The PDK used here is ASAP7 with modified .lib files: the timing, capacitance and power values were changed, while the .lef, .gds and wire RC files are unchanged. All results below are for the modified .lib, and differ from what the original PDK gives.

===== src/rtl/register_uart_defs.sv =====
// Shared definitions for register_uart: register offsets, STATUS bit positions and FSM state encodings.
package register_uart_defs;

  localparam logic [11:0] OFF_DATA    = 12'd0;
  localparam logic [11:0] OFF_STATUS  = 12'd1;
  localparam logic [11:0] OFF_DIVISOR = 12'd2;

  localparam int ST_TX_FULL     = 0;
  localparam int ST_TX_IDLE     = 1;
  localparam int ST_RX_VALID    = 2;
  localparam int ST_RX_OVERRUN  = 3;
  localparam int ST_TX_OVERFLOW = 4;
  localparam int ST_LOOPBACK    = 5;

  localparam logic [15:0] MIN_DIVISOR = 16'd4;

  typedef enum logic [1:0] {TX_IDLE, TX_START, TX_DATA, TX_STOP} tx_state_t;
  typedef enum logic [2:0] {RX_IDLE, RX_START, RX_DATA, RX_STOP, RX_WAIT_IDLE} rx_state_t;

  // Divisors below 4 leave no room for a meaningful half-bit sample point.
  function automatic logic [15:0] clamp_divisor(input logic [15:0] value);
    return (value < MIN_DIVISOR) ? MIN_DIVISOR : value;
  endfunction

endpackage


===== src/rtl/uart_tx_fifo.sv =====
// Synchronous show-ahead byte FIFO for the UART transmitter; push while full is dropped
// unless a pop happens on the same edge.
module uart_tx_fifo #(
  parameter int DEPTH = 8
) (
  input  logic       clk,
  input  logic       reset,
  input  logic       i_push,
  input  logic [7:0] i_push_data,
  input  logic       i_pop,
  output logic [7:0] o_pop_data,
  output logic       o_full,
  output logic       o_empty
);
  localparam int AW = $clog2(DEPTH);

  logic [AW:0] r_wr_ptr, r_rd_ptr;
  logic [7:0]  r_mem [DEPTH];
  logic        w_do_push, w_do_pop;

  assign o_empty    = (r_wr_ptr == r_rd_ptr);
  assign o_full     = (r_wr_ptr[AW] != r_rd_ptr[AW]) && (r_wr_ptr[AW-1:0] == r_rd_ptr[AW-1:0]);
  assign o_pop_data = r_mem[r_rd_ptr[AW-1:0]];
  assign w_do_pop   = i_pop && !o_empty;
  assign w_do_push  = i_push && (!o_full || w_do_pop);

  always_ff @(posedge clk) begin
    if (reset) begin
      r_wr_ptr <= '0;
      r_rd_ptr <= '0;
    end else begin
      if (w_do_push) r_wr_ptr <= r_wr_ptr + 1'b1;
      if (w_do_pop)  r_rd_ptr <= r_rd_ptr + 1'b1;
    end
  end

  // NOTE: storage is deliberately not reset; the pointers alone define which entries are valid.
  always_ff @(posedge clk) begin
    if (w_do_push) r_mem[r_wr_ptr[AW-1:0]] <= i_push_data;
  end

endmodule


===== src/rtl/register_uart.sv =====
// Polled 8N1 UART on the ulisp register bus: DATA/STATUS/DIVISOR at BASE_INDEX+0..2.
// Define UART_LOOPBACK_EN to feed the receiver from uart_tx instead of uart_rx.
module register_uart
  import register_uart_defs::*;
#(
  parameter int BASE_INDEX      = 0,
  parameter int TX_FIFO_DEPTH   = 8,
  parameter int DEFAULT_DIVISOR = 16
) (
  input  logic        clk,
  input  logic        reset,
  input  logic [11:0] register_index,
  input  logic        register_read,
  input  logic        register_write,
  input  logic [15:0] register_write_value,
  output logic [15:0] register_read_value,
  output logic        uart_tx,
  input  logic        uart_rx
);
  localparam logic [11:0] IDX_DATA    = 12'(BASE_INDEX) + OFF_DATA;
  localparam logic [11:0] IDX_STATUS  = 12'(BASE_INDEX) + OFF_STATUS;
  localparam logic [11:0] IDX_DIVISOR = 12'(BASE_INDEX) + OFF_DIVISOR;

  logic [15:0] r_divisor;
  logic [7:0]  r_rx_byte;
  logic        r_rx_valid, r_rx_overrun, r_tx_overflow;

  logic        w_data_wr, w_data_rd, w_status_rd, w_div_wr, w_loopback;
  logic        w_fifo_pop, w_fifo_full, w_fifo_empty;
  logic [7:0]  w_fifo_data;

  tx_state_t   r_tx_state, w_tx_state_n;
  logic [15:0] r_tx_cnt, w_tx_cnt_n, r_tx_div, w_tx_div_n;
  logic [7:0]  r_tx_shift, w_tx_shift_n;
  logic [2:0]  r_tx_bit, w_tx_bit_n;
  logic        r_uart_tx, w_uart_tx_n, w_tx_load;

  rx_state_t   r_rx_state, w_rx_state_n;
  logic [15:0] r_rx_cnt, w_rx_cnt_n, r_rx_div, w_rx_div_n;
  logic [7:0]  r_rx_shift, w_rx_shift_n;
  logic [2:0]  r_rx_bit, w_rx_bit_n;
  logic [1:0]  r_rx_sync;
  logic        r_rx_prev, w_rx_pin, w_rx_s, w_rx_done;

  assign w_data_wr   = register_write && (register_index == IDX_DATA);
  assign w_div_wr    = register_write && (register_index == IDX_DIVISOR);
  assign w_data_rd   = register_read  && (register_index == IDX_DATA);
  assign w_status_rd = register_read  && (register_index == IDX_STATUS);

`ifdef UART_LOOPBACK_EN
  assign w_rx_pin   = r_uart_tx;
  assign w_loopback = 1'b1;
`else
  assign w_rx_pin   = uart_rx;
  assign w_loopback = 1'b0;
`endif

  uart_tx_fifo #(.DEPTH(TX_FIFO_DEPTH)) u_tx_fifo (
    .clk        (clk),
    .reset      (reset),
    .i_push     (w_data_wr),
    .i_push_data(register_write_value[7:0]),
    .i_pop      (w_fifo_pop),
    .o_pop_data (w_fifo_data),
    .o_full     (w_fifo_full),
    .o_empty    (w_fifo_empty)
  );

  // NOTE: every combinational output gets a default first so no path through the case infers a latch.
  always_comb begin
    w_tx_state_n = r_tx_state;
    w_tx_cnt_n   = r_tx_cnt;
    w_tx_div_n   = r_tx_div;
    w_tx_shift_n = r_tx_shift;
    w_tx_bit_n   = r_tx_bit;
    w_tx_load    = 1'b0;
    w_fifo_pop   = 1'b0;
    unique case (r_tx_state)
      TX_IDLE:  w_tx_load = !w_fifo_empty;
      TX_START: begin
        w_tx_cnt_n = r_tx_cnt - 16'd1;
        if (r_tx_cnt == '0) begin
          w_tx_cnt_n   = r_tx_div - 16'd1;
          w_tx_bit_n   = '0;
          w_tx_state_n = TX_DATA;
        end
      end
      TX_DATA: begin
        w_tx_cnt_n = r_tx_cnt - 16'd1;
        if (r_tx_cnt == '0) begin
          w_tx_cnt_n = r_tx_div - 16'd1;
          if (r_tx_bit == 3'd7) begin
            w_tx_state_n = TX_STOP;
          end else begin
            w_tx_shift_n = r_tx_shift >> 1;
            w_tx_bit_n   = r_tx_bit + 3'd1;
          end
        end
      end
      TX_STOP: begin
        w_tx_cnt_n = r_tx_cnt - 16'd1;
        if (r_tx_cnt == '0) begin
          w_tx_state_n = TX_IDLE;
          w_tx_load    = !w_fifo_empty;
        end
      end
    endcase
    // The divisor is captured per frame so a mid-frame DIVISOR write waits for the next byte.
    if (w_tx_load) begin
      w_fifo_pop   = 1'b1;
      w_tx_div_n   = r_divisor;
      w_tx_cnt_n   = r_divisor - 16'd1;
      w_tx_shift_n = w_fifo_data;
      w_tx_state_n = TX_START;
    end
    unique case (w_tx_state_n)
      TX_START: w_uart_tx_n = 1'b0;
      TX_DATA:  w_uart_tx_n = w_tx_shift_n[0];
      default:  w_uart_tx_n = 1'b1;
    endcase
  end

  assign w_rx_s = r_rx_sync[1];

  always_comb begin
    w_rx_state_n = r_rx_state;
    w_rx_cnt_n   = r_rx_cnt;
    w_rx_div_n   = r_rx_div;
    w_rx_shift_n = r_rx_shift;
    w_rx_bit_n   = r_rx_bit;
    w_rx_done    = 1'b0;
    unique case (r_rx_state)
      RX_IDLE: begin
        if (!w_rx_s && r_rx_prev) begin
          w_rx_div_n   = r_divisor;
          w_rx_cnt_n   = (r_divisor >> 1) - 16'd1;
          w_rx_state_n = RX_START;
        end
      end
      RX_START: begin
        w_rx_cnt_n = r_rx_cnt - 16'd1;
        if (r_rx_cnt == '0) begin
          w_rx_cnt_n   = r_rx_div - 16'd1;
          w_rx_bit_n   = '0;
          w_rx_state_n = w_rx_s ? RX_IDLE : RX_DATA;
        end
      end
      RX_DATA: begin
        w_rx_cnt_n = r_rx_cnt - 16'd1;
        if (r_rx_cnt == '0) begin
          w_rx_cnt_n   = r_rx_div - 16'd1;
          w_rx_shift_n = {w_rx_s, r_rx_shift[7:1]};
          w_rx_bit_n   = r_rx_bit + 3'd1;
          if (r_rx_bit == 3'd7) w_rx_state_n = RX_STOP;
        end
      end
      RX_STOP: begin
        w_rx_cnt_n = r_rx_cnt - 16'd1;
        if (r_rx_cnt == '0) begin
          w_rx_done    = w_rx_s;
          w_rx_state_n = w_rx_s ? RX_IDLE : RX_WAIT_IDLE;
        end
      end
      RX_WAIT_IDLE: if (w_rx_s) w_rx_state_n = RX_IDLE;
      default:      w_rx_state_n = RX_IDLE;
    endcase
  end

  always_ff @(posedge clk) begin
    if (reset) begin
      r_tx_state <= TX_IDLE;
      r_tx_cnt   <= '0;
      r_tx_div   <= 16'(DEFAULT_DIVISOR);
      r_tx_shift <= '0;
      r_tx_bit   <= '0;
      r_uart_tx  <= 1'b1;
      r_rx_state <= RX_IDLE;
      r_rx_cnt   <= '0;
      r_rx_div   <= 16'(DEFAULT_DIVISOR);
      r_rx_shift <= '0;
      r_rx_bit   <= '0;
      r_rx_sync  <= 2'b11;
      r_rx_prev  <= 1'b1;
    end else begin
      r_tx_state <= w_tx_state_n;
      r_tx_cnt   <= w_tx_cnt_n;
      r_tx_div   <= w_tx_div_n;
      r_tx_shift <= w_tx_shift_n;
      r_tx_bit   <= w_tx_bit_n;
      r_uart_tx  <= w_uart_tx_n;
      r_rx_state <= w_rx_state_n;
      r_rx_cnt   <= w_rx_cnt_n;
      r_rx_div   <= w_rx_div_n;
      r_rx_shift <= w_rx_shift_n;
      r_rx_bit   <= w_rx_bit_n;
      r_rx_sync  <= {r_rx_sync[0], w_rx_pin};
      r_rx_prev  <= w_rx_s;
    end
  end

  // Sticky flags: a new event on the same edge as the STATUS read wins so it is never lost.
  always_ff @(posedge clk) begin
    if (reset) begin
      r_divisor     <= 16'(DEFAULT_DIVISOR);
      r_rx_byte     <= '0;
      r_rx_valid    <= 1'b0;
      r_rx_overrun  <= 1'b0;
      r_tx_overflow <= 1'b0;
    end else begin
      if (w_div_wr) r_divisor <= clamp_divisor(register_write_value);
      if (w_rx_done && (!r_rx_valid || w_data_rd)) begin
        r_rx_byte  <= r_rx_shift;
        r_rx_valid <= 1'b1;
      end else if (w_data_rd) begin
        r_rx_valid <= 1'b0;
      end
      if (w_rx_done && r_rx_valid && !w_data_rd) r_rx_overrun <= 1'b1;
      else if (w_status_rd)                      r_rx_overrun <= 1'b0;
      if (w_data_wr && w_fifo_full && !w_fifo_pop) r_tx_overflow <= 1'b1;
      else if (w_status_rd)                        r_tx_overflow <= 1'b0;
    end
  end

  always_comb begin
    register_read_value = '0;
    if (register_index == IDX_DATA) begin
      register_read_value = {8'h00, r_rx_byte};
    end else if (register_index == IDX_STATUS) begin
      register_read_value[ST_TX_FULL]     = w_fifo_full;
      register_read_value[ST_TX_IDLE]     = w_fifo_empty && (r_tx_state == TX_IDLE);
      register_read_value[ST_RX_VALID]    = r_rx_valid;
      register_read_value[ST_RX_OVERRUN]  = r_rx_overrun;
      register_read_value[ST_TX_OVERFLOW] = r_tx_overflow;
      register_read_value[ST_LOOPBACK]    = w_loopback;
    end else if (register_index == IDX_DIVISOR) begin
      register_read_value = r_divisor;
    end
  end

  assign uart_tx = r_uart_tx;

endmodule


===== config.mk =====
export PLATFORM = asap7
export DESIGN_NAME = register_uart
export DESIGN_NICKNAME = d
export VERILOG_FILES = /design/src/rtl/register_uart_defs.sv /design/src/rtl/uart_tx_fifo.sv /design/src/rtl/register_uart.sv
export SDC_FILE = /design/constraint.sdc
export NUM_CORES = 1
export LEC_CHECK = 0
export ABC_AREA = 1
export BC_NLDM_LIB_FILES = /design/modified/asap7sc7p5t_AO_RVT_FF_nldm_211120.lib /design/modified/asap7sc7p5t_INVBUF_RVT_FF_nldm_220122.lib /design/modified/asap7sc7p5t_OA_RVT_FF_nldm_211120.lib /design/modified/asap7sc7p5t_SIMPLE_RVT_FF_nldm_211120.lib /design/modified/asap7sc7p5t_SEQ_RVT_FF_nldm_220123.lib
export BUFFER_PORTS_ARGS = -buffer_cell BUFx2_ASAP7_75t_R
export CAP_MARGIN = 0
export CORE_UTILIZATION = 30
export CORNER = BC
export CTS_CLUSTER_DIAMETER = 40
export DETAILED_ROUTE_END_ITERATION = 6
export HOLD_SLACK_MARGIN = 15.0
export PLACE_DENSITY = 0.49
export SLEW_MARGIN = 10
export SYNTH_ARGS = -nofsm -noshare
export SYNTH_HDL_FRONTEND = slang
export SYNTH_HIERARCHICAL = 1
export SYNTH_MINIMUM_KEEP_SIZE = 0
export SYNTH_SLANG_ARGS = --single-unit

===== constraint.sdc =====
# times in ps, capacitances in fF
create_clock -name clk -period 270 [get_ports clk]
set_input_delay 0 -clock clk [delete_from_list [all_inputs] [get_ports clk]]
set_output_delay 0 -clock clk [all_outputs]
set_load 2 [all_outputs]

===== asap7_excerpts/config.mk =====
# From asap7/config.mk (excerpt)
# The design's config.mk overrides what is set with ?=.
export DONT_USE_CELLS          = *x1p*_ASAP7* *xp*_ASAP7*
export DONT_USE_CELLS          += SDF* ICG*
export PLACE_DENSITY ?= 0.60
export MIN_ROUTING_LAYER       ?= M2
export MIN_CLK_ROUTING_LAYER   ?= M4
export MAX_ROUTING_LAYER       ?= M7

===== asap7_excerpts/tech.lef =====
# From asap7/lef/asap7_tech_1x_201209.lef (excerpt)
LAYER M2
  TYPE ROUTING ;
  DIRECTION HORIZONTAL ;
  WIDTH 0.018 ;
  PITCH 0.045 0.036 ;
END M2
LAYER M3
  TYPE ROUTING ;
  DIRECTION VERTICAL ;
  PITCH 0.036 ;
  WIDTH 0.018 ;
END M3
LAYER M4
  TYPE ROUTING ;
  DIRECTION HORIZONTAL ;
  PITCH 0.048 ;
  WIDTH 0.024 ;
END M4
LAYER M5
  TYPE ROUTING ;
  DIRECTION VERTICAL ;
  PITCH 0.048 ;
  WIDTH 0.024 ;
END M5
LAYER M6
  TYPE ROUTING ;
  DIRECTION HORIZONTAL ;
  PITCH 0.064 ;
  WIDTH 0.032 ;
END M6
LAYER M7
  TYPE ROUTING ;
  DIRECTION VERTICAL ;
  PITCH 0.064 ;
  WIDTH 0.032 ;
  TYPE ROUTING ;
  DIRECTION VERTICAL ;
END M7
# From asap7/lef/asap7sc7p5t_28_R_1x_220121a.lef (excerpt)
SITE asap7sc7p5t
  CLASS CORE ;
  SIZE 0.054 BY 0.270 ;
END asap7sc7p5t

===== asap7_excerpts/setRC.tcl =====
# From asap7/setRC.tcl (excerpt)
# Resistance in kohm and capacitance in fF, per um of wire. Final timing uses extracted values instead.
set_layer_rc -layer M2 -resistance 4.62311E-02 -capacitance 1.84542E-01
set_layer_rc -layer M3 -resistance 3.63251E-02 -capacitance 1.53955E-01
set_layer_rc -layer M4 -resistance 2.03083E-02 -capacitance 1.89434E-01
set_layer_rc -layer M5 -resistance 1.93005E-02 -capacitance 1.71593E-01
set_layer_rc -layer M6 -resistance 1.18619E-02 -capacitance 1.76146E-01
set_layer_rc -layer M7 -resistance 1.25311E-02 -capacitance 1.47030E-01
set_wire_rc -signal -resistance 3.23151E-02 -capacitance 1.73323E-01
set_wire_rc -clock -resistance 5.13971E-02 -capacitance 1.44549E-01

===== asap7_excerpts/modified/cells.lib =====
/* Modified .lib (not the original ASAP7 values) */
/* Excerpt of the modified library that the flow read. Cells: for some kinds of gate, the type with
   the most total area after synthesis of the first run. Some cells of the worst setup path after
   layout of the first run are included. Some of that path's arcs have their delay table, with only
   the index points near the path's slews and loads. The other tables are samples, cut to their
   first index points. All files have the units and conditions of the first. Other cells, attributes
   and tables are omitted. */
/* /design/modified/asap7sc7p5t_AO_RVT_FF_nldm_211120.lib (modified) */
library (asap7sc7p5t_AO_RVT_FF_nldm_211120) {
  delay_model : table_lookup;
  capacitive_load_unit (1,ff);
  leakage_power_unit : "1pW";
  time_unit : "1ps";
  voltage_unit : "1V";
  nom_voltage : 0.77;
  lu_table_template (delay_template_7x7_x1) {
    variable_1 : input_net_transition;
    variable_2 : total_output_net_capacitance;
  }
  cell (AOI21x1_ASAP7_75t_R) {
    area : 0.11664;
    leakage_power () {
      value : 126.036;
    }
    pin (Y) {
      direction : output;
      function : "(!A1 * !B) + (!A2 * !B)";
      max_capacitance : 23.04;
      timing () {
        related_pin : "A1";
        timing_sense : negative_unate;
        timing_type : combinational;
        cell_rise (delay_template_7x7_x1) {
          index_1 ("5, 10, 20");
          index_2 ("0.36, 0.72, 1.44");
          values ( \
            "7.81826, 9.17572, 11.7622", \
            "9.04994, 10.559, 13.1903", \
            "10.7351, 12.4727, 15.575" \
          );
        }
      }
    }
    pin (A1) {
      direction : input;
      capacitance : 1.153;
      rise_capacitance : 1.13765;
      fall_capacitance : 1.153;
    }
    pin (A2) {
      direction : input;
      capacitance : 1.01349;
      rise_capacitance : 1.01262;
      fall_capacitance : 1.01349;
    }
    pin (B) {
      direction : input;
      capacitance : 1.15471;
      rise_capacitance : 1.15471;
      fall_capacitance : 1.15239;
    }
  }
}
/* /design/modified/asap7sc7p5t_INVBUF_RVT_FF_nldm_220122.lib (modified) */
library (asap7sc7p5t_INVBUF_RVT_FF_nldm_211120) {
  lu_table_template (delay_template_7x7_x1) {
    variable_1 : input_net_transition;
    variable_2 : total_output_net_capacitance;
  }
  cell (BUFx2_ASAP7_75t_R) {
    area : 0.0729;
    leakage_power () {
      value : 78.2807;
    }
    pin (Y) {
      direction : output;
      function : "A";
      max_capacitance : 92.16;
      timing () {
        related_pin : "A";
        timing_sense : positive_unate;
        timing_type : combinational;
        cell_rise (delay_template_7x7_x1) {
          index_1 ("5, 10");
          index_2 ("1.44, 2.88, 5.76");
          values ( \
            "11.293, 13.3283, 16.9373", \
            "12.65, 14.6801, 18.2912" \
          );
        }
      }
    }
    pin (A) {
      direction : input;
      capacitance : 0.432782;
      rise_capacitance : 0.432782;
      fall_capacitance : 0.43253;
    }
  }
  cell (INVx1_ASAP7_75t_R) {
    area : 0.04374;
    leakage_power () {
      value : 58.0568;
    }
    pin (Y) {
      direction : output;
      function : "!A";
      max_capacitance : 46.08;
      timing () {
        related_pin : "A";
        timing_sense : negative_unate;
        timing_type : combinational;
        cell_fall (delay_template_7x7_x1) {
          index_1 ("5, 10");
          index_2 ("0.72, 1.44, 2.88");
          values ( \
            "3.84872, 5.23061, 7.97807", \
            "4.84655, 6.5081, 9.32315" \
          );
        }
      }
    }
    pin (A) {
      direction : input;
      capacitance : 0.608507;
      rise_capacitance : 0.608473;
      fall_capacitance : 0.608507;
    }
  }
}
/* /design/modified/asap7sc7p5t_OA_RVT_FF_nldm_211120.lib (modified) */
library (asap7sc7p5t_OA_RVT_FF_nldm_211120) {
  lu_table_template (delay_template_7x7_x1) {
    variable_1 : input_net_transition;
    variable_2 : total_output_net_capacitance;
  }
  cell (OA21x2_ASAP7_75t_R) {
    area : 0.10206;
    leakage_power () {
      value : 175.222;
    }
    pin (Y) {
      direction : output;
      function : "(A1 * B) + (A2 * B)";
      max_capacitance : 92.16;
      timing () {
        related_pin : "A1";
        timing_sense : positive_unate;
        timing_type : combinational;
        cell_rise (delay_template_7x7_x1) {
          index_1 ("5, 10");
          index_2 ("1.44, 2.88, 5.76");
          values ( \
            "20.1985, 23.4666, 29.0646", \
            "22.0859, 25.3548, 30.9484" \
          );
        }
      }
    }
    pin (A1) {
      direction : input;
      capacitance : 0.488502;
      rise_capacitance : 0.481995;
      fall_capacitance : 0.488502;
    }
    pin (A2) {
      direction : input;
      capacitance : 0.512307;
      rise_capacitance : 0.512307;
      fall_capacitance : 0.512253;
    }
    pin (B) {
      direction : input;
      capacitance : 0.502694;
      rise_capacitance : 0.502694;
      fall_capacitance : 0.497109;
    }
  }
}
/* /design/modified/asap7sc7p5t_SIMPLE_RVT_FF_nldm_211120.lib (modified) */
library (asap7sc7p5t_SIMPLE_RVT_FF_nldm_250407) {
  lu_table_template (delay_template_7x7) {
    variable_1 : input_net_transition;
    variable_2 : total_output_net_capacitance;
  }
  power_lut_template (power_template_7x7) {
    variable_1 : input_transition_time;
    variable_2 : total_output_net_capacitance;
  }
  cell (AND2x4_ASAP7_75t_R) {
    area : 0.1458;
    pin (Y) {
      direction : output;
      function : "(A * B)";
      max_capacitance : 184.32;
      timing () {
        related_pin : "B";
        timing_sense : positive_unate;
        timing_type : combinational;
        cell_fall (delay_template_7x7) {
          index_1 ("5, 10, 20");
          index_2 ("2.88, 5.76, 11.52");
          values ( \
            "9.38679, 10.9414, 13.5999", \
            "10.5414, 12.0934, 14.7563", \
            "12.7297, 14.2815, 16.9566" \
          );
        }
      }
    }
    pin (A) {
      direction : input;
      capacitance : 1.03803;
      rise_capacitance : 1.03803;
      fall_capacitance : 1.01723;
    }
    pin (B) {
      direction : input;
      capacitance : 1.00032;
      rise_capacitance : 0.99854;
      fall_capacitance : 1.00032;
    }
  }
  cell (AND3x1_ASAP7_75t_R) {
    area : 0.08748;
    cell_leakage_power : 68.3512;
    leakage_power () {
      value : 68.3512;
    }
    pin (Y) {
      direction : output;
      function : "(A * B * C)";
      max_capacitance : 46.08;
      internal_power () {
        related_pin : "C";
        rise_power (power_template_7x7) {
          index_1 ("5, 10");
          index_2 ("0.72, 1.44");
          values ( \
            "0.358504, 0.368239", \
            "0.347933, 0.357563" \
          );
        }
      }
    }
    pin (A) {
      direction : input;
      capacitance : 0.601056;
      rise_capacitance : 0.600228;
      fall_capacitance : 0.601056;
    }
    pin (B) {
      direction : input;
      capacitance : 0.563451;
      rise_capacitance : 0.563451;
      fall_capacitance : 0.553174;
    }
    pin (C) {
      direction : input;
      capacitance : 0.593784;
      rise_capacitance : 0.593784;
      fall_capacitance : 0.5828;
    }
  }
  cell (NAND2x1_ASAP7_75t_R) {
    area : 0.08748;
    cell_leakage_power : 126.329;
    leakage_power () {
      value : 126.329;
    }
    pin (Y) {
      direction : output;
      function : "(!A) + (!B)";
      max_capacitance : 46.08;
      internal_power () {
        related_pin : "B";
        rise_power (power_template_7x7) {
          index_1 ("5, 10, 20");
          index_2 ("0.72, 1.44, 2.88");
          values ( \
            "0.196834, 0.215203, 0.232011", \
            "0.179524, 0.195461, 0.213999", \
            "0.173405, 0.182939, 0.19573" \
          );
        }
      }
    }
    pin (A) {
      direction : input;
      capacitance : 0.830815;
      rise_capacitance : 0.830815;
      fall_capacitance : 0.804889;
    }
    pin (B) {
      direction : input;
      capacitance : 0.832023;
      rise_capacitance : 0.830784;
      fall_capacitance : 0.832023;
    }
  }
  cell (NAND3x2_ASAP7_75t_R) {
    area : 0.2916;
    pin (Y) {
      direction : output;
      function : "(!A) + (!B) + (!C)";
      max_capacitance : 92.16;
      timing () {
        related_pin : "A";
        timing_sense : negative_unate;
        timing_type : combinational;
        cell_rise (delay_template_7x7) {
          index_1 ("40, 80, 160");
          index_2 ("5.76, 11.52");
          values ( \
            "21.6153, 29.6663", \
            "29.0073, 39.5061", \
            "40.0318, 53.7054" \
          );
        }
      }
    }
    pin (A) {
      direction : input;
      capacitance : 2.22615;
      rise_capacitance : 2.21834;
      fall_capacitance : 2.22615;
    }
    pin (B) {
      direction : input;
      capacitance : 2.17212;
      rise_capacitance : 2.17212;
      fall_capacitance : 2.103;
    }
    pin (C) {
      direction : input;
      capacitance : 2.01532;
      rise_capacitance : 2.01532;
      fall_capacitance : 1.94042;
    }
  }
  cell (NOR2x1_ASAP7_75t_R) {
    area : 0.08748;
    cell_leakage_power : 43.5793;
    leakage_power () {
      value : 43.5793;
    }
    pin (Y) {
      direction : output;
      function : "(!A * !B)";
      max_capacitance : 46.08;
      timing () {
        related_pin : "A";
        timing_sense : negative_unate;
        timing_type : combinational;
        cell_rise (delay_template_7x7) {
          index_1 ("5, 10, 20");
          index_2 ("0.72, 1.44");
          values ( \
            "6.86443, 8.7756", \
            "8.09743, 10.0696", \
            "9.68593, 12.0373" \
          );
        }
      }
    }
    pin (A) {
      direction : input;
      capacitance : 0.838869;
      rise_capacitance : 0.810618;
      fall_capacitance : 0.838869;
    }
    pin (B) {
      direction : input;
      capacitance : 0.850226;
      rise_capacitance : 0.850226;
      fall_capacitance : 0.848717;
    }
  }
  cell (OR4x1_ASAP7_75t_R) {
    area : 0.10206;
    cell_leakage_power : 64.8756;
    leakage_power () {
      value : 64.8756;
    }
    pin (Y) {
      direction : output;
      function : "(A) + (B) + (C) + (D)";
      max_capacitance : 46.08;
    }
    pin (A) {
      direction : input;
      capacitance : 0.518975;
      rise_capacitance : 0.518975;
      fall_capacitance : 0.51775;
    }
    pin (B) {
      direction : input;
      capacitance : 0.48478;
      rise_capacitance : 0.475694;
      fall_capacitance : 0.48478;
    }
    pin (C) {
      direction : input;
      capacitance : 0.483744;
      rise_capacitance : 0.473736;
      fall_capacitance : 0.483744;
    }
    pin (D) {
      direction : input;
      capacitance : 0.49805;
      rise_capacitance : 0.487169;
      fall_capacitance : 0.49805;
    }
  }
  cell (OR4x2_ASAP7_75t_R) {
    area : 0.11664;
    pin (Y) {
      direction : output;
      function : "(A) + (B) + (C) + (D)";
      max_capacitance : 92.16;
      timing () {
        related_pin : "B";
        timing_sense : positive_unate;
        timing_type : combinational;
        cell_fall (delay_template_7x7) {
          index_1 ("5, 10, 20");
          index_2 ("23.04, 46.08");
          values ( \
            "43.8718, 63.3865", \
            "44.557, 64.0769", \
            "46.0634, 65.5751" \
          );
        }
      }
    }
    pin (A) {
      direction : input;
      capacitance : 0.518993;
      rise_capacitance : 0.518993;
      fall_capacitance : 0.518086;
    }
    pin (B) {
      direction : input;
      capacitance : 0.485036;
      rise_capacitance : 0.475796;
      fall_capacitance : 0.485036;
    }
    pin (C) {
      direction : input;
      capacitance : 0.48323;
      rise_capacitance : 0.473595;
      fall_capacitance : 0.48323;
    }
    pin (D) {
      direction : input;
      capacitance : 0.497475;
      rise_capacitance : 0.48665;
      fall_capacitance : 0.497475;
    }
  }
  cell (XNOR2x2_ASAP7_75t_R) {
    area : 0.16038;
    pin (Y) {
      direction : output;
      function : "(A * B) + (!A * !B)";
      max_capacitance : 92.16;
      timing () {
        related_pin : "A";
        timing_sense : non_unate;
        timing_type : combinational;
        cell_rise (delay_template_7x7) {
          index_1 ("20, 40");
          index_2 ("1.44, 2.88");
          values ( \
            "22.239, 24.35", \
            "24.9455, 27.0562" \
          );
        }
      }
    }
    pin (A) {
      direction : input;
      capacitance : 1.08224;
      rise_capacitance : 1.07583;
      fall_capacitance : 1.08224;
    }
    pin (B) {
      direction : input;
      capacitance : 1.01434;
      rise_capacitance : 1.01434;
      fall_capacitance : 0.918217;
    }
  }
  cell (XOR2x2_ASAP7_75t_R) {
    area : 0.16038;
    cell_leakage_power : 195.573;
    leakage_power () {
      value : 195.573;
    }
    pin (Y) {
      direction : output;
      function : "(A * !B) + (!A * B)";
      max_capacitance : 92.16;
    }
    pin (A) {
      direction : input;
      capacitance : 0.995826;
      rise_capacitance : 0.918719;
      fall_capacitance : 0.995826;
    }
    pin (B) {
      direction : input;
      capacitance : 1.08174;
      rise_capacitance : 1.08174;
      fall_capacitance : 1.0752;
    }
  }
}
/* /design/modified/asap7sc7p5t_SEQ_RVT_FF_nldm_220123.lib (modified) */
library (asap7sc7p5t_SEQ_RVT_FF_nldm_220123) {
  lu_table_template (delay_template_7x7) {
    variable_1 : input_net_transition;
    variable_2 : total_output_net_capacitance;
  }
  power_lut_template (passive_power_template_7x1) {
    variable_1 : input_transition_time;
  }
  cell (DFFHQNx1_ASAP7_75t_R) {
    area : 0.2916;
    leakage_power () {
      value : 188.373;
    }
    pin (QN) {
      direction : output;
      function : "IQN";
      max_capacitance : 46.08;
      timing () {
        related_pin : "CLK";
        timing_sense : non_unate;
        timing_type : rising_edge;
        cell_rise (delay_template_7x7) {
          index_1 ("5, 10, 20");
          index_2 ("5.76, 11.52, 23.04");
          values ( \
            "44.4186, 58.1427, 84.2921", \
            "45.76, 59.4954, 85.6349", \
            "47.9784, 61.7014, 87.849" \
          );
        }
      }
    }
    pin (CLK) {
      direction : input;
      capacitance : 0.401948;
      rise_capacitance : 0.398436;
      fall_capacitance : 0.401948;
      internal_power () {
        when : "(!D * !QN)";
        fall_power (passive_power_template_7x1) {
          index_1 ("5, 10, 20");
          values ( \
            "0.554753, 0.550275, 0.54629" \
          );
        }
      }
    }
    pin (D) {
      direction : input;
      capacitance : 0.478439;
      rise_capacitance : 0.478439;
      fall_capacitance : 0.476827;
    }
    ff (IQN,IQNN) {
      clocked_on : "CLK";
      next_state : "!D";
    }
  }
}

(results with the modified .lib)
Word-level counts from Yosys, hierarchy flattened
Memory sizes are Yosys's and may differ from the RTL's. A register that Yosys moved wholly into a read port is not among the register bits.
Index checks and enable logic that the tools add are counted.
Storage, ports and cells
  memory bits (writable): 64
  bits of input ports: 33
  memories kept: 1
  register bits: 130
  word-level logic and storage cells: 156
Memories
  u_tx_fifo.r_mem: words 8, width 8, read ports 1, clocked after memory_dff 1, wr ports 1, line uart_tx_fifo.sv:18  | logic [7:0] r_mem [DEPTH];
Cells by class
  $lt $le $gt $ge: 1
  muxes and demuxes: 52
  equality and inequality tests: 26
  add/sub/neg operators: 10
  reductions and logical operators: 45
Operators by type and width (count)
  $mux 16: 7
  $sub 16x1->16 const B: 5
  $pmux 16 s3: 1
  $mux 3: 14
  $logic_not 16->1: 2
  $mux 8: 4
  $pmux 16 s2: 1
  $ne 2x2->1 const B: 10
  $lt 16x3->1 const B: 1
  $sub 15x1->16 const B: 1
  $pmux 3 s5: 1
  $logic_and 1x1->1: 14
  $reduce_bool 2->1: 7
  $eq 12x1->1 const B: 1
  $eq 12x2->1 const B: 1
  $logic_not 12->1: 1
  $mux 2: 6
  $pmux 3 s2: 2
  $mux 1: 11
  $mux 10: 1
  $eq 3x3->1 const B: 3
  $add 4x1->4 const B: 2
  $add 3x1->3 const B: 2
  $eq 2x2->1 const B: 3
  other kinds (19): 33

Depth between registers and ports, before layout
Gate-level depths: netlist of the first run.
  word-level depth: 10
  gate-level depth with buffers: 17
  gate-level depth less buffers: 12

Modules after synthesis
The synthesis of the first run kept the hierarchy.
Modules (own cells, without submodules)
  register_uart: times used 1, sequential area each 35.575 um^2, cells an instance 1048, area each 123.128 um^2
  uart_tx_fifo: times used 1, sequential area each 21.870 um^2, cells an instance 534, area each 66.820 um^2

Worst setup path before layout of the first run
Ideal clock, no wire load.
  path type: reg-to-reg
  start: register u_tx_fifo.r_wr_ptr[0]
  end: memory u_tx_fifo.r_mem[5][0]
  period minus slack after synthesis: 275.5 ps
  buffers on the path: 6
  data required time: 257.0 ps
  cell stages (with the launch flop): 18
  arrival time: 262.4 ps
  slack: -5.5 ps
  cells stage by stage: DFFHQNx1 -> BUFx6f -> XNOR2x2 -> NAND2x1 -> OR3x1 -> INVx1 -> INVx1 -> AND3x1 -> AND2x4 -> BUFx4f -> BUFx4f -> BUFx2 -> INVx1 -> AND4x1 -> BUFx3 -> BUFx2 -> OR4x1 -> NAND2x2
On the way
  longest elaborated chain between the ends: 10
  elaborated cells on any way between the ends: 13
  classes of those cells: eq/ne: 2; mux: 5; reduce/logical: 6
RTL lines
  start, declared: line uart_tx_fifo.sv:17  | logic [AW:0] r_wr_ptr, r_rd_ptr;
  start signal, assigned: line uart_tx_fifo.sv:32  | if (w_do_push) r_wr_ptr <= r_wr_ptr + 1'b1;
  $eq 4x4->1 *: line uart_tx_fifo.sv:21  | assign o_empty = (r_wr_ptr == r_rd_ptr);
  net w_fifo_empty: line register_uart.sv:29  | logic w_fifo_pop, w_fifo_full, w_fifo_empty;
  $logic_not 1->1 *: line register_uart.sv:79, register_uart.sv:104
  $mux 1: line register_uart.sv:102  | if (r_tx_cnt == '0) begin
  $pmux 1 s2 *: line register_uart.sv:78  | unique case (r_tx_state)
  $mux 1 *: line register_uart.sv:109  | if (w_tx_load) begin
  net w_fifo_pop: line register_uart.sv:29
  $logic_and 1x1->1 *: line uart_tx_fifo.sv:24  | assign w_do_pop = i_pop && !o_empty;
  $logic_or 1x1->1 *: line uart_tx_fifo.sv:25  | assign w_do_push = i_push && (!o_full || w_do_pop);
  $logic_and 1x1->1 *: line uart_tx_fifo.sv:25
  $mux 1 *: line uart_tx_fifo.sv:39  | if (w_do_push) r_mem[r_wr_ptr[AW-1:0]] <= i_push_data;
  $mux 1 (implied by the code) *: line uart_tx_fifo.sv:39
  end, declared: line uart_tx_fifo.sv:18
The timed path passes the listed nets; every way through them passes the cells marked *.

Worst setup path in the final report of the first run
  start: register u_tx_fifo.r_wr_ptr[1]
  end: memory u_tx_fifo.r_mem[3][5]
On the way
  longest elaborated chain between the ends: 10
  elaborated cells on any way between the ends: 13
  classes of those cells: eq/ne: 2; mux: 5; reduce/logical: 6
RTL lines (line)
  $eq 4x4->1 *: uart_tx_fifo.sv:21
  net w_fifo_empty: register_uart.sv:29
  $logic_not 1->1 *: uart_tx_fifo.sv:24, register_uart.sv:79, register_uart.sv:104
  $mux 1: register_uart.sv:102
  $pmux 1 s2: register_uart.sv:78
  $mux 1: register_uart.sv:109
  $logic_and 1x1->1 *: uart_tx_fifo.sv:24
  $logic_or 1x1->1 *: uart_tx_fifo.sv:25
  $logic_and 1x1->1 *: uart_tx_fifo.sv:25
  $mux 1 *: uart_tx_fifo.sv:39
  $mux 1 (implied by the code) *: uart_tx_fifo.sv:39
Marked as above.

Use of the excerpt's cells after synthesis of the first run
Cells by type
  DFFHQNx1: count 197, area 57.445 um^2
  NAND2x1: count 239, area 20.908 um^2
  AND3x1: count 113, area 9.885 um^2
  AOI21x1: count 76, area 8.865 um^2
  INVx1: count 186, area 8.136 um^2
  OR4x1: count 75, area 7.654 um^2
  NOR2x1: count 75, area 6.561 um^2
  OA21x2: count 62, area 6.328 um^2
  XOR2x2: count 34, area 5.453 um^2
  BUFx2: count 66, area 4.811 um^2
  XNOR2x2: count 17, area 2.726 um^2
  NAND3x2: count 7, area 2.041 um^2
  AND2x4: count 2, area 0.292 um^2
  OR4x2: count 1, area 0.117 um^2
  types not in the excerpt (25): count 432, area 48.726 um^2
  total: count 1582, area 189.948 um^2

Cell delays on the worst setup path of the routed design of the first run
With extracted wires. A load is pins plus wire; the timer also models wire resistance, so a delay can differ from the table's value at that load.
Launch
  path type: reg-to-reg
  clock arrival at the launching flip-flop: 47.4 ps
Arc by arc
  DFFHQNx1: arc CLK->QN, edges rise->rise, wire delay to the input 0.0 ps, input transition 9.0 ps, fanout 7, output load 5.94 fF, arc delay 45.6 ps, arrival at the output 93.0 ps
  XNOR2x2: arc A->Y, edges rise->rise, wire delay to the input 0.4 ps, input transition 37.9 ps, fanout 2, output load 1.49 fF, arc delay 24.7 ps, arrival at the output 118.0 ps
  NAND2x1: arc B->Y, edges rise->fall, wire delay to the input 0.1 ps, input transition 8.8 ps, fanout 2, output load 1.34 fF, arc delay 6.6 ps, arrival at the output 124.7 ps
  OR3x2: arc A->Y, edges fall->fall, wire delay to the input 0.2 ps, input transition 8.5 ps, fanout 4, output load 4.68 fF, arc delay 20.8 ps, arrival at the output 145.6 ps
  INVx1: arc A->Y, edges fall->rise, wire delay to the input 0.3 ps, input transition 13.8 ps, fanout 2, output load 1.35 fF, arc delay 7.7 ps, arrival at the output 153.7 ps
  INVx1: arc A->Y, edges rise->fall, wire delay to the input 0.2 ps, input transition 9.8 ps, fanout 2, output load 1.20 fF, arc delay 5.8 ps, arrival at the output 159.7 ps
  AND3x2: arc C->Y, edges fall->fall, wire delay to the input 0.1 ps, input transition 7.0 ps, fanout 7, output load 6.08 fF, arc delay 13.8 ps, arrival at the output 173.5 ps
  AND2x4: arc B->Y, edges fall->fall, wire delay to the input 0.7 ps, input transition 13.2 ps, fanout 3, output load 2.35 fF, arc delay 10.9 ps, arrival at the output 185.1 ps
  OR4x2: arc B->Y, edges fall->fall, wire delay to the input 0.2 ps, input transition 4.7 ps, fanout 13, output load 25.43 fF, arc delay 42.0 ps, arrival at the output 227.3 ps
  NAND3x2: arc A->Y, edges fall->rise, wire delay to the input 6.1 ps, input transition 58.7 ps, fanout 9, output load 8.98 fF, arc delay 29.7 ps, arrival at the output 263.2 ps
  NAND2x1: arc B->Y, edges rise->fall, wire delay to the input 1.6 ps, input transition 38.6 ps, fanout 1, output load 1.72 fF, arc delay 11.6 ps, arrival at the output 276.3 ps
  NAND2x2: arc A->Y, edges fall->rise, wire delay to the input 0.2 ps, input transition 15.6 ps, fanout 1, output load 0.62 fF, arc delay 8.6 ps, arrival at the output 285.1 ps
At the end point
  arrival time: 285.2 ps
  data required time: 308.0 ps
  slack: 22.9 ps

(results with the modified .lib)
==> results.md, run 1 <==
STA:
- Setup repair after global routing left no endpoint under its margin.
- The transition time at the pin with the least slew margin is between 90 and 100 ps.
- Across all setup checks in the final design, the least slack found is around 23 ps.
- Adding up every negative setup slack in the final design gives 0 ps.
- The maximum clock frequency is between 4000 and 5000 MHz.
- The final critical path time including I/O delays and setup is around 250 ps.
- The final critical path takes up around nine tenths of the cycle.
- The worst slew slack as a fraction of its limit is between 70% and 80%.
- The final max-slew violation count is 0.
- Setup violations remaining at the end of the flow were counted as 0.
- The final-report hold violation count was 0.
- Clock skew on the completed layout was measured at 8.77 ps.

Clock network:
- The post-cts gate resize count is 0.
- The number of buffers created by CTS is 17.
- The clock net sink count is between 150 and 200.
- For this design, the CTS-stage hold fixing added slightly below 100 buffers.
- The tree is rooted in a BUFx8_ASAP7_75t_R.
- The clock reaches the later pin of the worst-skew pair after around 53 ps.
- The post-CTS clock slew at the launch and capture registers of the worst setup and hold paths is 9 ps.
- The total setup buffers inserted after CTS is 0.
- TritonCTS built the clock tree.
- No sink is reached through more buffers than the 2 on the longest clock path.
- The H-tree generated during clock tree synthesis spans 4 levels.

Hold path:
- The worst hold path passes through 6 cells.
- The tightest min-delay check is of the input pin to flip-flop type.

Worst setup path:
- The worst setup path is captured at a flip-flop.
- The worst setup path is of the flip-flop to flip-flop kind.
- STA classifies the critical path startpoint as a flip-flop.
- The worst endpoint required time is slightly above 300 ps.
- The peak fanout along the critical path is 13.
- Data arrives at the worst endpoint at roughly 290 ps.
- The number of cells on the worst reg-to-reg path is 11.
- The register-to-register path setup slack is around 23 ps.

Global routing:
- The first global-routing pass estimated roughly 6700 um of wire.
- Entering global routing, the biggest net connects 60 pins.
- In the global route stage, overall resource usage came out at under 10%.
- Global routing finished with a remaining overflow of 0.
- The via count of the first global-routing pass came to 12,300.

Pwr:
- The total power of the final layout is 2.88 mW.
- The internal power contribution is between 1.5 and 2 mW.
- Combinational logic burns roughly a third of the power.
- The power per cell area is roughly 14,000 nW/um2.
- The share of total power in sequential cells is 34.5%.
- The analysis attributes to cell leakage a power of approximately 190 nW.
- Across the VDD grid, the largest voltage drop is slightly above 5 mV.
- In this run switching power makes up between 30 and 40% of total power.
- In this run the power spent charging and discharging nets is 0.987 mW.
- Per report_power, the clock group accounts for 32.8% of the total.

Route:
- The total M4 wirelength after detailed routing is a little over 200 um.
- After detailed routing, the average wire length per cell comes to about 2.3 um.
- After detailed routing, the number of vias per cell comes to 6.89.
- Before antenna repair, the detailed router went through 3 iterations.
- For this block, wires on M2 add up to 1960 um.
- The detail route stage leaves a number of antenna-violating nets equal to 0.
- For this block, the via count after detailed routing is about 13,000.
- The total wire length is between 4000 and 5000 um.
- After the first detailed-routing iteration, the DRC count stood at 175.
- The wire length on M3 is approximately 2200 um.
- The remaining design rule violation count is 0.

Floorplanning:
- The initialized floorplan defines 92 standard-cell rows.
- In this run the vertical extent of the chip is 27.2 um.
- The core region is a little over 600 um2.
- The width of the die is 27.2 um.
- The die outline area is approximately 740 um2.
- Once the floorplan was initialized, standard cells occupied roughly 30% of the core.
- 50 I/O pins were placed.

Yosys:
- The top-area cell type share of the netlist area is a little under a third.
- Counting every net in the synthesized netlist gives about 1,600.
- Sequential elements use a little under a third of the synthesized area.
- After synthesis the cells add up to ~190 um2.
- The number of library cell types mapped by synthesis is 39.
- The biggest area contributor in the post-synthesis netlist is DFFHQNx1_ASAP7_75t_R.
- The area share of xor/xnor cells in the synthesized design is under 10%.
- A synthesized cell averages roughly 0.12 um2.
- The synthesized netlist cell count is about 1,600.
- The total number of yosys warnings is 33.
- The synthesized design contains around 200 register bits.
- Of the total synthesized cell area, the portion taken by AND, OR, NAND and NOR gates is 39.5%.
- Sorting the synthesized cells by area gives the leading types as DFFHQNx1_ASAP7_75t_R 30%, NAND2x1_ASAP7_75t_R 11%, AND3x1_ASAP7_75t_R 5.2%.
- The area fraction in compound gates after synthesis is ~17%.
- After synthesis, the largest family of logic cells by area is simple AND/OR/NAND/NOR gates.
- After Yosys synthesis, full adders, half adders and majority gates account for 0% of the synthesized area.

Placement:
- The post-detailed-placement half-perimeter wirelength is roughly 3200 um.
- The port buffer count is 49.
- The final weighted congestion in routability-driven placement is 0.565.
- Before CTS, the worst setup slack after placement is 23.3 ps.

Finish:
- The number of fill cells is between 3,000 and 4,000.
- From synthesis to final layout, the design area changed by 10.2%.
- The number of antenna diodes in the final layout is 0.
- Cells with a size suffix above 1 make up 29.6% of the layout.
- The net count of the finished layout is 1,715.

Status:
- The run finished with clean final reports.

Flow run:
- Across the run, the number of max-cap violations was 0.
-- final cells by class --
cell class                      instances  area (um2)  share of cell area (%)
Tap cell                              231        6.74                    3.22
Clock buffer                           24        6.68                    3.19
Multi-Input combinational cell       1107         116                    55.6
Inverter                              189        8.34                    3.98
Sequential cell                       197        57.4                    27.4
Clock inverter                          7       0.831                   0.397
Timing Repair Buffer                  170        12.9                    6.18
-- cells in the final DEF (no fill, tap or decap), types with 4 or more instances in the layout --
cell and instances:
NAND3x2_ASAP7_75t_R 7, BUFx6f_ASAP7_75t_R 4, BUFx2_ASAP7_75t_R 151, AOI22x1_ASAP7_75t_R 10, OA21x2_ASAP7_75t_R 62, OAI21x1_ASAP7_75t_R 51
BUFx16f_ASAP7_75t_R 16, NOR2x1_ASAP7_75t_R 75, OR2x2_ASAP7_75t_R 10, NAND3x1_ASAP7_75t_R 32, NOR3x1_ASAP7_75t_R 5, BUFx3_ASAP7_75t_R 17
AND3x1_ASAP7_75t_R 112, NAND2x2_ASAP7_75t_R 62, AND2x2_ASAP7_75t_R 90, XNOR2x2_ASAP7_75t_R 17, AND3x2_ASAP7_75t_R 4, INVx1_ASAP7_75t_R 186
NOR2x2_ASAP7_75t_R 5, AOI21x1_ASAP7_75t_R 76, DFFHQNx1_ASAP7_75t_R 197, OR3x1_ASAP7_75t_R 10, AO21x1_ASAP7_75t_R 94, AND4x1_ASAP7_75t_R 15
NAND2x1_ASAP7_75t_R 239, OR4x1_ASAP7_75t_R 75, XOR2x2_ASAP7_75t_R 34, AOI211x1_ASAP7_75t_R 9
-- final timing paths --
path	startpoint	endpoint
worst max-delay path	u_tx_fifo/r_wr_ptr[1]	u_tx_fifo/r_mem[3][5]
worst max register to register	u_tx_fifo/r_wr_ptr[1]	u_tx_fifo/r_mem[3][5]
worst min register to register	r_rx_sync[0]	r_rx_sync[1]
worst min-delay path	register_write_value[5]	r_divisor[5]
-- per-layer routing --
metal  up-vias  global-route usage (%)  share of wire, %
M6           0                       0                 0
M5           0                    1.61               1.6
M2        7430                    17.5                44
M3         415                    14.9                50
M1        5366                       -                 -
M4          48                    1.59               4.6
M7           -                       0                 0
-- through the flow --
step / instances / hold slack (ps) / cell area [um2] / util [%]
floorplan: 1582 / 1.63 / 190 / -
global placement: 1794 / 11.6 / 195 / 31.2
detailed placement: 1794 / 11.5 / 195 / 31.2
CTS: 1924 / 15.1 / 209 / 33.6
global route: 1925 / 15.6 / 209 / 33.6
finish: 1925 / 17.6 / 209 / 33.6
-- power groups by stage --
stage / logic [mW] / registers, mW / clock network, mW
CTS: 0.951 / 0.994 / 0.962
detailed placement: 0.927 / 1.02 / 0
finish: 0.944 / 0.994 / 0.944
global placement: 0.925 / 1.02 / 0
global route: 0.998 / 0.997 / 0.993
floorplan: 0.847 / 0.991 / 0
-- registers in the layout (all words and copies together), names as in the netlist, named ones only --
signal / cells
r_divisor: 16
r_rx_bit: 3
r_rx_byte: 8
r_rx_cnt: 16
r_rx_div: 16
r_rx_overrun: 1
r_rx_prev: 1
r_rx_shift: 8
r_rx_state: 3
r_rx_sync: 2
r_rx_valid: 1
r_tx_bit: 3
r_tx_cnt: 16
r_tx_div: 16
r_tx_overflow: 1
r_tx_shift: 8
r_tx_state: 2
u_tx_fifo/r_mem: 64
u_tx_fifo/r_rd_ptr: 4
u_tx_fifo/r_wr_ptr: 4
uart_tx: 1
-- cell usage after synthesis (all sizes together) --
library cell  number
OA21              62
OR5                2
AND2              92
NAND3             39
NOR3               5
OR2               10
AND4              15
INV              189
OR4               76
DFFHQN           197
OA211              2
BUF               89
AO21              94
OR3               11
XOR2              34
XNOR2             18
AND5               1
NOR2              80
OAI21             51
NAND2            301
AND3             116
AOI22             10
AOI21             76
AOI211             9
AO32               3
-- cells by family after synthesis --
group	count (synthesis)
AOI/OAI and AO/OA	307
buffers and inverters	278
xor gates and xnor gates	52
and+or+nand+nor	748
DFF	197
-- worst max-delay path, stage by stage, from the launching register on --
cell,delay [ps]
DFFHQNx1_ASAP7_75t_R,46
XNOR2x2_ASAP7_75t_R,25
NAND2x1_ASAP7_75t_R,7
OR3x2_ASAP7_75t_R,21
INVx1_ASAP7_75t_R,8
INVx1_ASAP7_75t_R,6
AND3x2_ASAP7_75t_R,14
AND2x4_ASAP7_75t_R,11
OR4x2_ASAP7_75t_R,42
NAND3x2_ASAP7_75t_R,30
NAND2x1_ASAP7_75t_R,12
NAND2x2_ASAP7_75t_R,9
Note: power is estimated with default switching activity, not from simulation.
==> run 2: changes to the inputs <==
--- a/config.mk
+++ b/config.mk
@@ -9,12 +9,13 @@
 export BC_NLDM_LIB_FILES = /design/modified/asap7sc7p5t_AO_RVT_FF_nldm_211120.lib /design/modified/asap7sc7p5t_INVBUF_RVT_FF_nldm_220122.lib /design/modified/asap7sc7p5t_OA_RVT_FF_nldm_211120.lib /design/modified/asap7sc7p5t_SIMPLE_RVT_FF_nldm_211120.lib /design/modified/asap7sc7p5t_SEQ_RVT_FF_nldm_220123.lib
 export BUFFER_PORTS_ARGS = -buffer_cell BUFx2_ASAP7_75t_R
 export CAP_MARGIN = 0
+export CORE_MARGIN = 1.2
 export CORE_UTILIZATION = 30
 export CORNER = BC
 export CTS_CLUSTER_DIAMETER = 40
 export DETAILED_ROUTE_END_ITERATION = 6
 export HOLD_SLACK_MARGIN = 15.0
-export PLACE_DENSITY = 0.49
+export PLACE_DENSITY = 0.44
 export SLEW_MARGIN = 10
 export SYNTH_ARGS = -nofsm -noshare
 export SYNTH_HDL_FRONTEND = slang
(results with the modified .lib)
==> run 2 against run 1 <==
Effect of this change: clock skew decreased by 2.0 ps; setup slack improved by 0.88 ps; sequential power hardly changed; first-iteration DRC count up 19%; die area grew 3.0%; global-route usage is essentially flat; largest power group unchanged; combinational power rose by 1%; clock-buffer cell count decreased by 5.
==> results.md, run 2 (same netlist as run 1, synthesis figures left out) <==
Clock network:
- After clock tree synthesis, the clock-pin slew on the worst setup and hold paths is ~11 ps.
- The later pin in the worst-skew pair is clocked with a latency of ~52 ps.
- CTS built an H-tree with a depth of 4.
- The number of buffers created by CTS is 17.
- TritonCTS built the clock tree.
- Clock tree synthesis found a total of ~200 sinks.
- The clock passes through at most 2 buffers.
- Clock tree synthesis selected as its root buffer the cell BUFx8_ASAP7_75t_R.

Finish:
- The fraction of layout instances using a drive strength above 1 is 29.7%.
- From synthesis to final layout, the design area changed by 10.7%.
- The library cells used most frequently in the layout, excluding fill and tap cells, are 239 x NAND2x1_ASAP7_75t_R, 197 x DFFHQNx1_ASAP7_75t_R, 186 x INVx1_ASAP7_75t_R.
- The most frequent standard cell in the layout excluding fill and tap cells is NAND2x1_ASAP7_75t_R.
- The register with the most flip-flops in the layout has 64 of them.
- After the last flow step, the layout net total stands at roughly 1,700.
- The finished layout holds roughly 1,900 standard cells, fillers aside.
- The antenna cell count is 0.

STA:
- The maximum clock frequency is just over 4000 MHz.
- The part of the cycle the worst path needs is around 90%.
- The worst clock skew on the final layout is roughly 6.7 ps.
- The worst pin sits at a relative slew slack of a little under three fifths.
- For the finished layout, the period the worst path requires is 246 ps.
- The final max-slew violation count was 0.
- The final-report hold violation count is 0.
- On the final layout, the worst hold slack is 17.1 ps.
- Setup repair after global routing left no endpoint under its margin.
- The transition time at the pin with the least slew margin is about 140 ps.
- The total negative slack for setup checks is 0 ps.
- The final-report setup violation count is 0.

Global routing:
- The via count of the first global-routing pass is 12,200.
- The first global-routing pass estimated ~6900 um of wire.
- Global routing finished with a remaining overflow of 0.
- Global routing consumed, over all layers together, under 10% of the routing resources.
- The maximum number of pins on one net before global-route repair is 49.

Route:
- Signal routing reaches up to M5.
- The count of nets left with antenna violations after detail routing is 0.
- The remaining design rule violation count is 0.
- Across all layers, the routed design uses 13,300 vias.
- The total M4 wirelength after detailed routing is around 190 um.
- The average wire per standard cell is approximately 2.4 um.
- The number of search-and-repair iterations in the first detailed-routing pass is 4.
- The total wire length is between 4000 and 5000 um.
- For this block, wires on M2 add up to just over 2000 um.
- In the detailed route, the total length drawn on M3 is roughly 2300 um.
- The via-per-instance ratio is roughly 6.9.
- The number of DRC violations after detailed-routing iteration 0 is ~210.

Worst setup path:
- The register-to-register path setup slack is approximately 24 ps.
- The most critical setup path has its startpoint at u_tx_fifo/r_rd_ptr[0].
- The reg-to-reg critical path startpoint is u_tx_fifo/r_rd_ptr[0].
- STA classifies the critical path startpoint as a flip-flop.
- The worst setup path is captured at a flip-flop.
- The critical path is of the flip-flop to flip-flop type.
- The endpoint identified for the worst register-to-register timing path is u_tx_fifo/r_mem[1][5].
- The worst endpoint required time is between 300 and 400 ps.
- The worst-path cell with the longest stage delay is OR4x2_ASAP7_75t_R.
- At the worst endpoint, the arrival time is 285 ps.
- The endpoint of the most critical setup path is u_tx_fifo/r_mem[1][5].
- The peak fanout along the critical path is 15.
- The number of cells on the worst reg-to-reg path is 11.
- The delay contributed by the slowest stage of the critical path is a little under 40 ps.
- Traced cell by cell, the critical path runs through XNOR2x2 -> NAND2x1 -> OR3x2 -> INVx1 -> INVx1 -> AND3x2 -> AND2x4 -> OR4x2 -> NAND3x2 -> NAND2x1 -> NAND2x2.

Floorplanning:
- The total area inside the core boundary comes to about 620 um2.
- In this run the horizontal extent of the chip is roughly 28 um.
- Pin placement for this block handled 50 I/O pins.
- Once the floorplan was initialized, standard cells occupied between 30 and 40% of the core.
- In this run the vertical extent of the chip is 27.6 um.
- Row generation in the floorplan step produced 92 rows.
- The floorplan step defined a die boundary enclosing about 760 um2.

Pwr:
- The total leakage power is approximately 190 nW.
- The largest voltage drop on the vdd net is 5.80 mV.
- The power per cell area is approximately 14,000 nW/um2.
- Total power for the finished layout comes to about 2.9 mW.

Flow run:
- Max-cap violations in this run came to 0.

Placement:
- Input and output buffers added on the ports amount to 49.
- The number of cells in the design after placement is approximately 1,800.
- The final weighted congestion in routability-driven placement is just under 0.6.
- The post-detailed-placement half-perimeter wirelength is between 3000 and 4000 um.

Status:
- The run finished with clean final reports.

Hold path:
- In this run the worst hold path is classified as input pin to flip-flop.
[run 2: critical path, delay by kind of cell (launching register included)]
family	cells	cell delay, ps
buf+inv	2	14
xor+xnor	1	23
simple gates	8	143
flops	1	40
[run 2: through the flow]
step,worst slack (ps),util (%),instance area (um2)
6_report,23.8,33.7,210
5_1_grt,16.6,33.7,210
4_1_cts,29.0,33.7,210
3_5_place_dp,28.0,31.2,195
3_3_place_gp,30.2,31.2,195
2_1_floorplan,2.23,-,190
[run 2: repair_timing]
item,in CTS,in global routing
setup buffers,0,0
gates resized for setup,0,0
hold buffers,101,0
endpoints found under the setup margin,0,0
hold endpoints to repair,106,0
[run 2: area by class of cell]
type	instances	area [um2]
Clock buffer	19	6.18
Clock inverter	13	2.16
Fill cell	2993	413
Inverter	189	8.34
Multi-Input combinational cell	1107	116
Sequential cell	197	57.4
Tap cell	231	6.74
Timing Repair Buffer	173	13.1
[run 2: how the worst min path moves through the flow]
| stage | from | endpoint | slack (ps) | depth (start not counted) |
|---|---|---|---|---|
| floorplan | uart_rx | r_rx_sync[0] | 2 | 1 |
| global placement | uart_rx | r_rx_sync[0] | 12 | 2 |
| detailed placement | uart_rx | r_rx_sync[0] | 12 | 2 |
| CTS | uart_rx | r_rx_sync[0] | 16 | 8 |
| global route | register_write_value[7] | r_divisor[7] | 17 | 6 |
| finish | register_write_value[7] | r_divisor[7] | 17 | 6 |
[run 2: power breakdown]
group / internal [mW] / switching, mW
logic: 0.430 / 0.525
registers: 0.922 / 0.0696
clock network: 0.533 / 0.445
total: 1.89 / 1.04
[run 2: layer usage]
layer,vias up,GRT usage (%)
M7,-,0
M6,0,0
M5,0,1.61
M4,51,1.58
M3,358,15.0
M2,7513,17.5
M1,5373,-
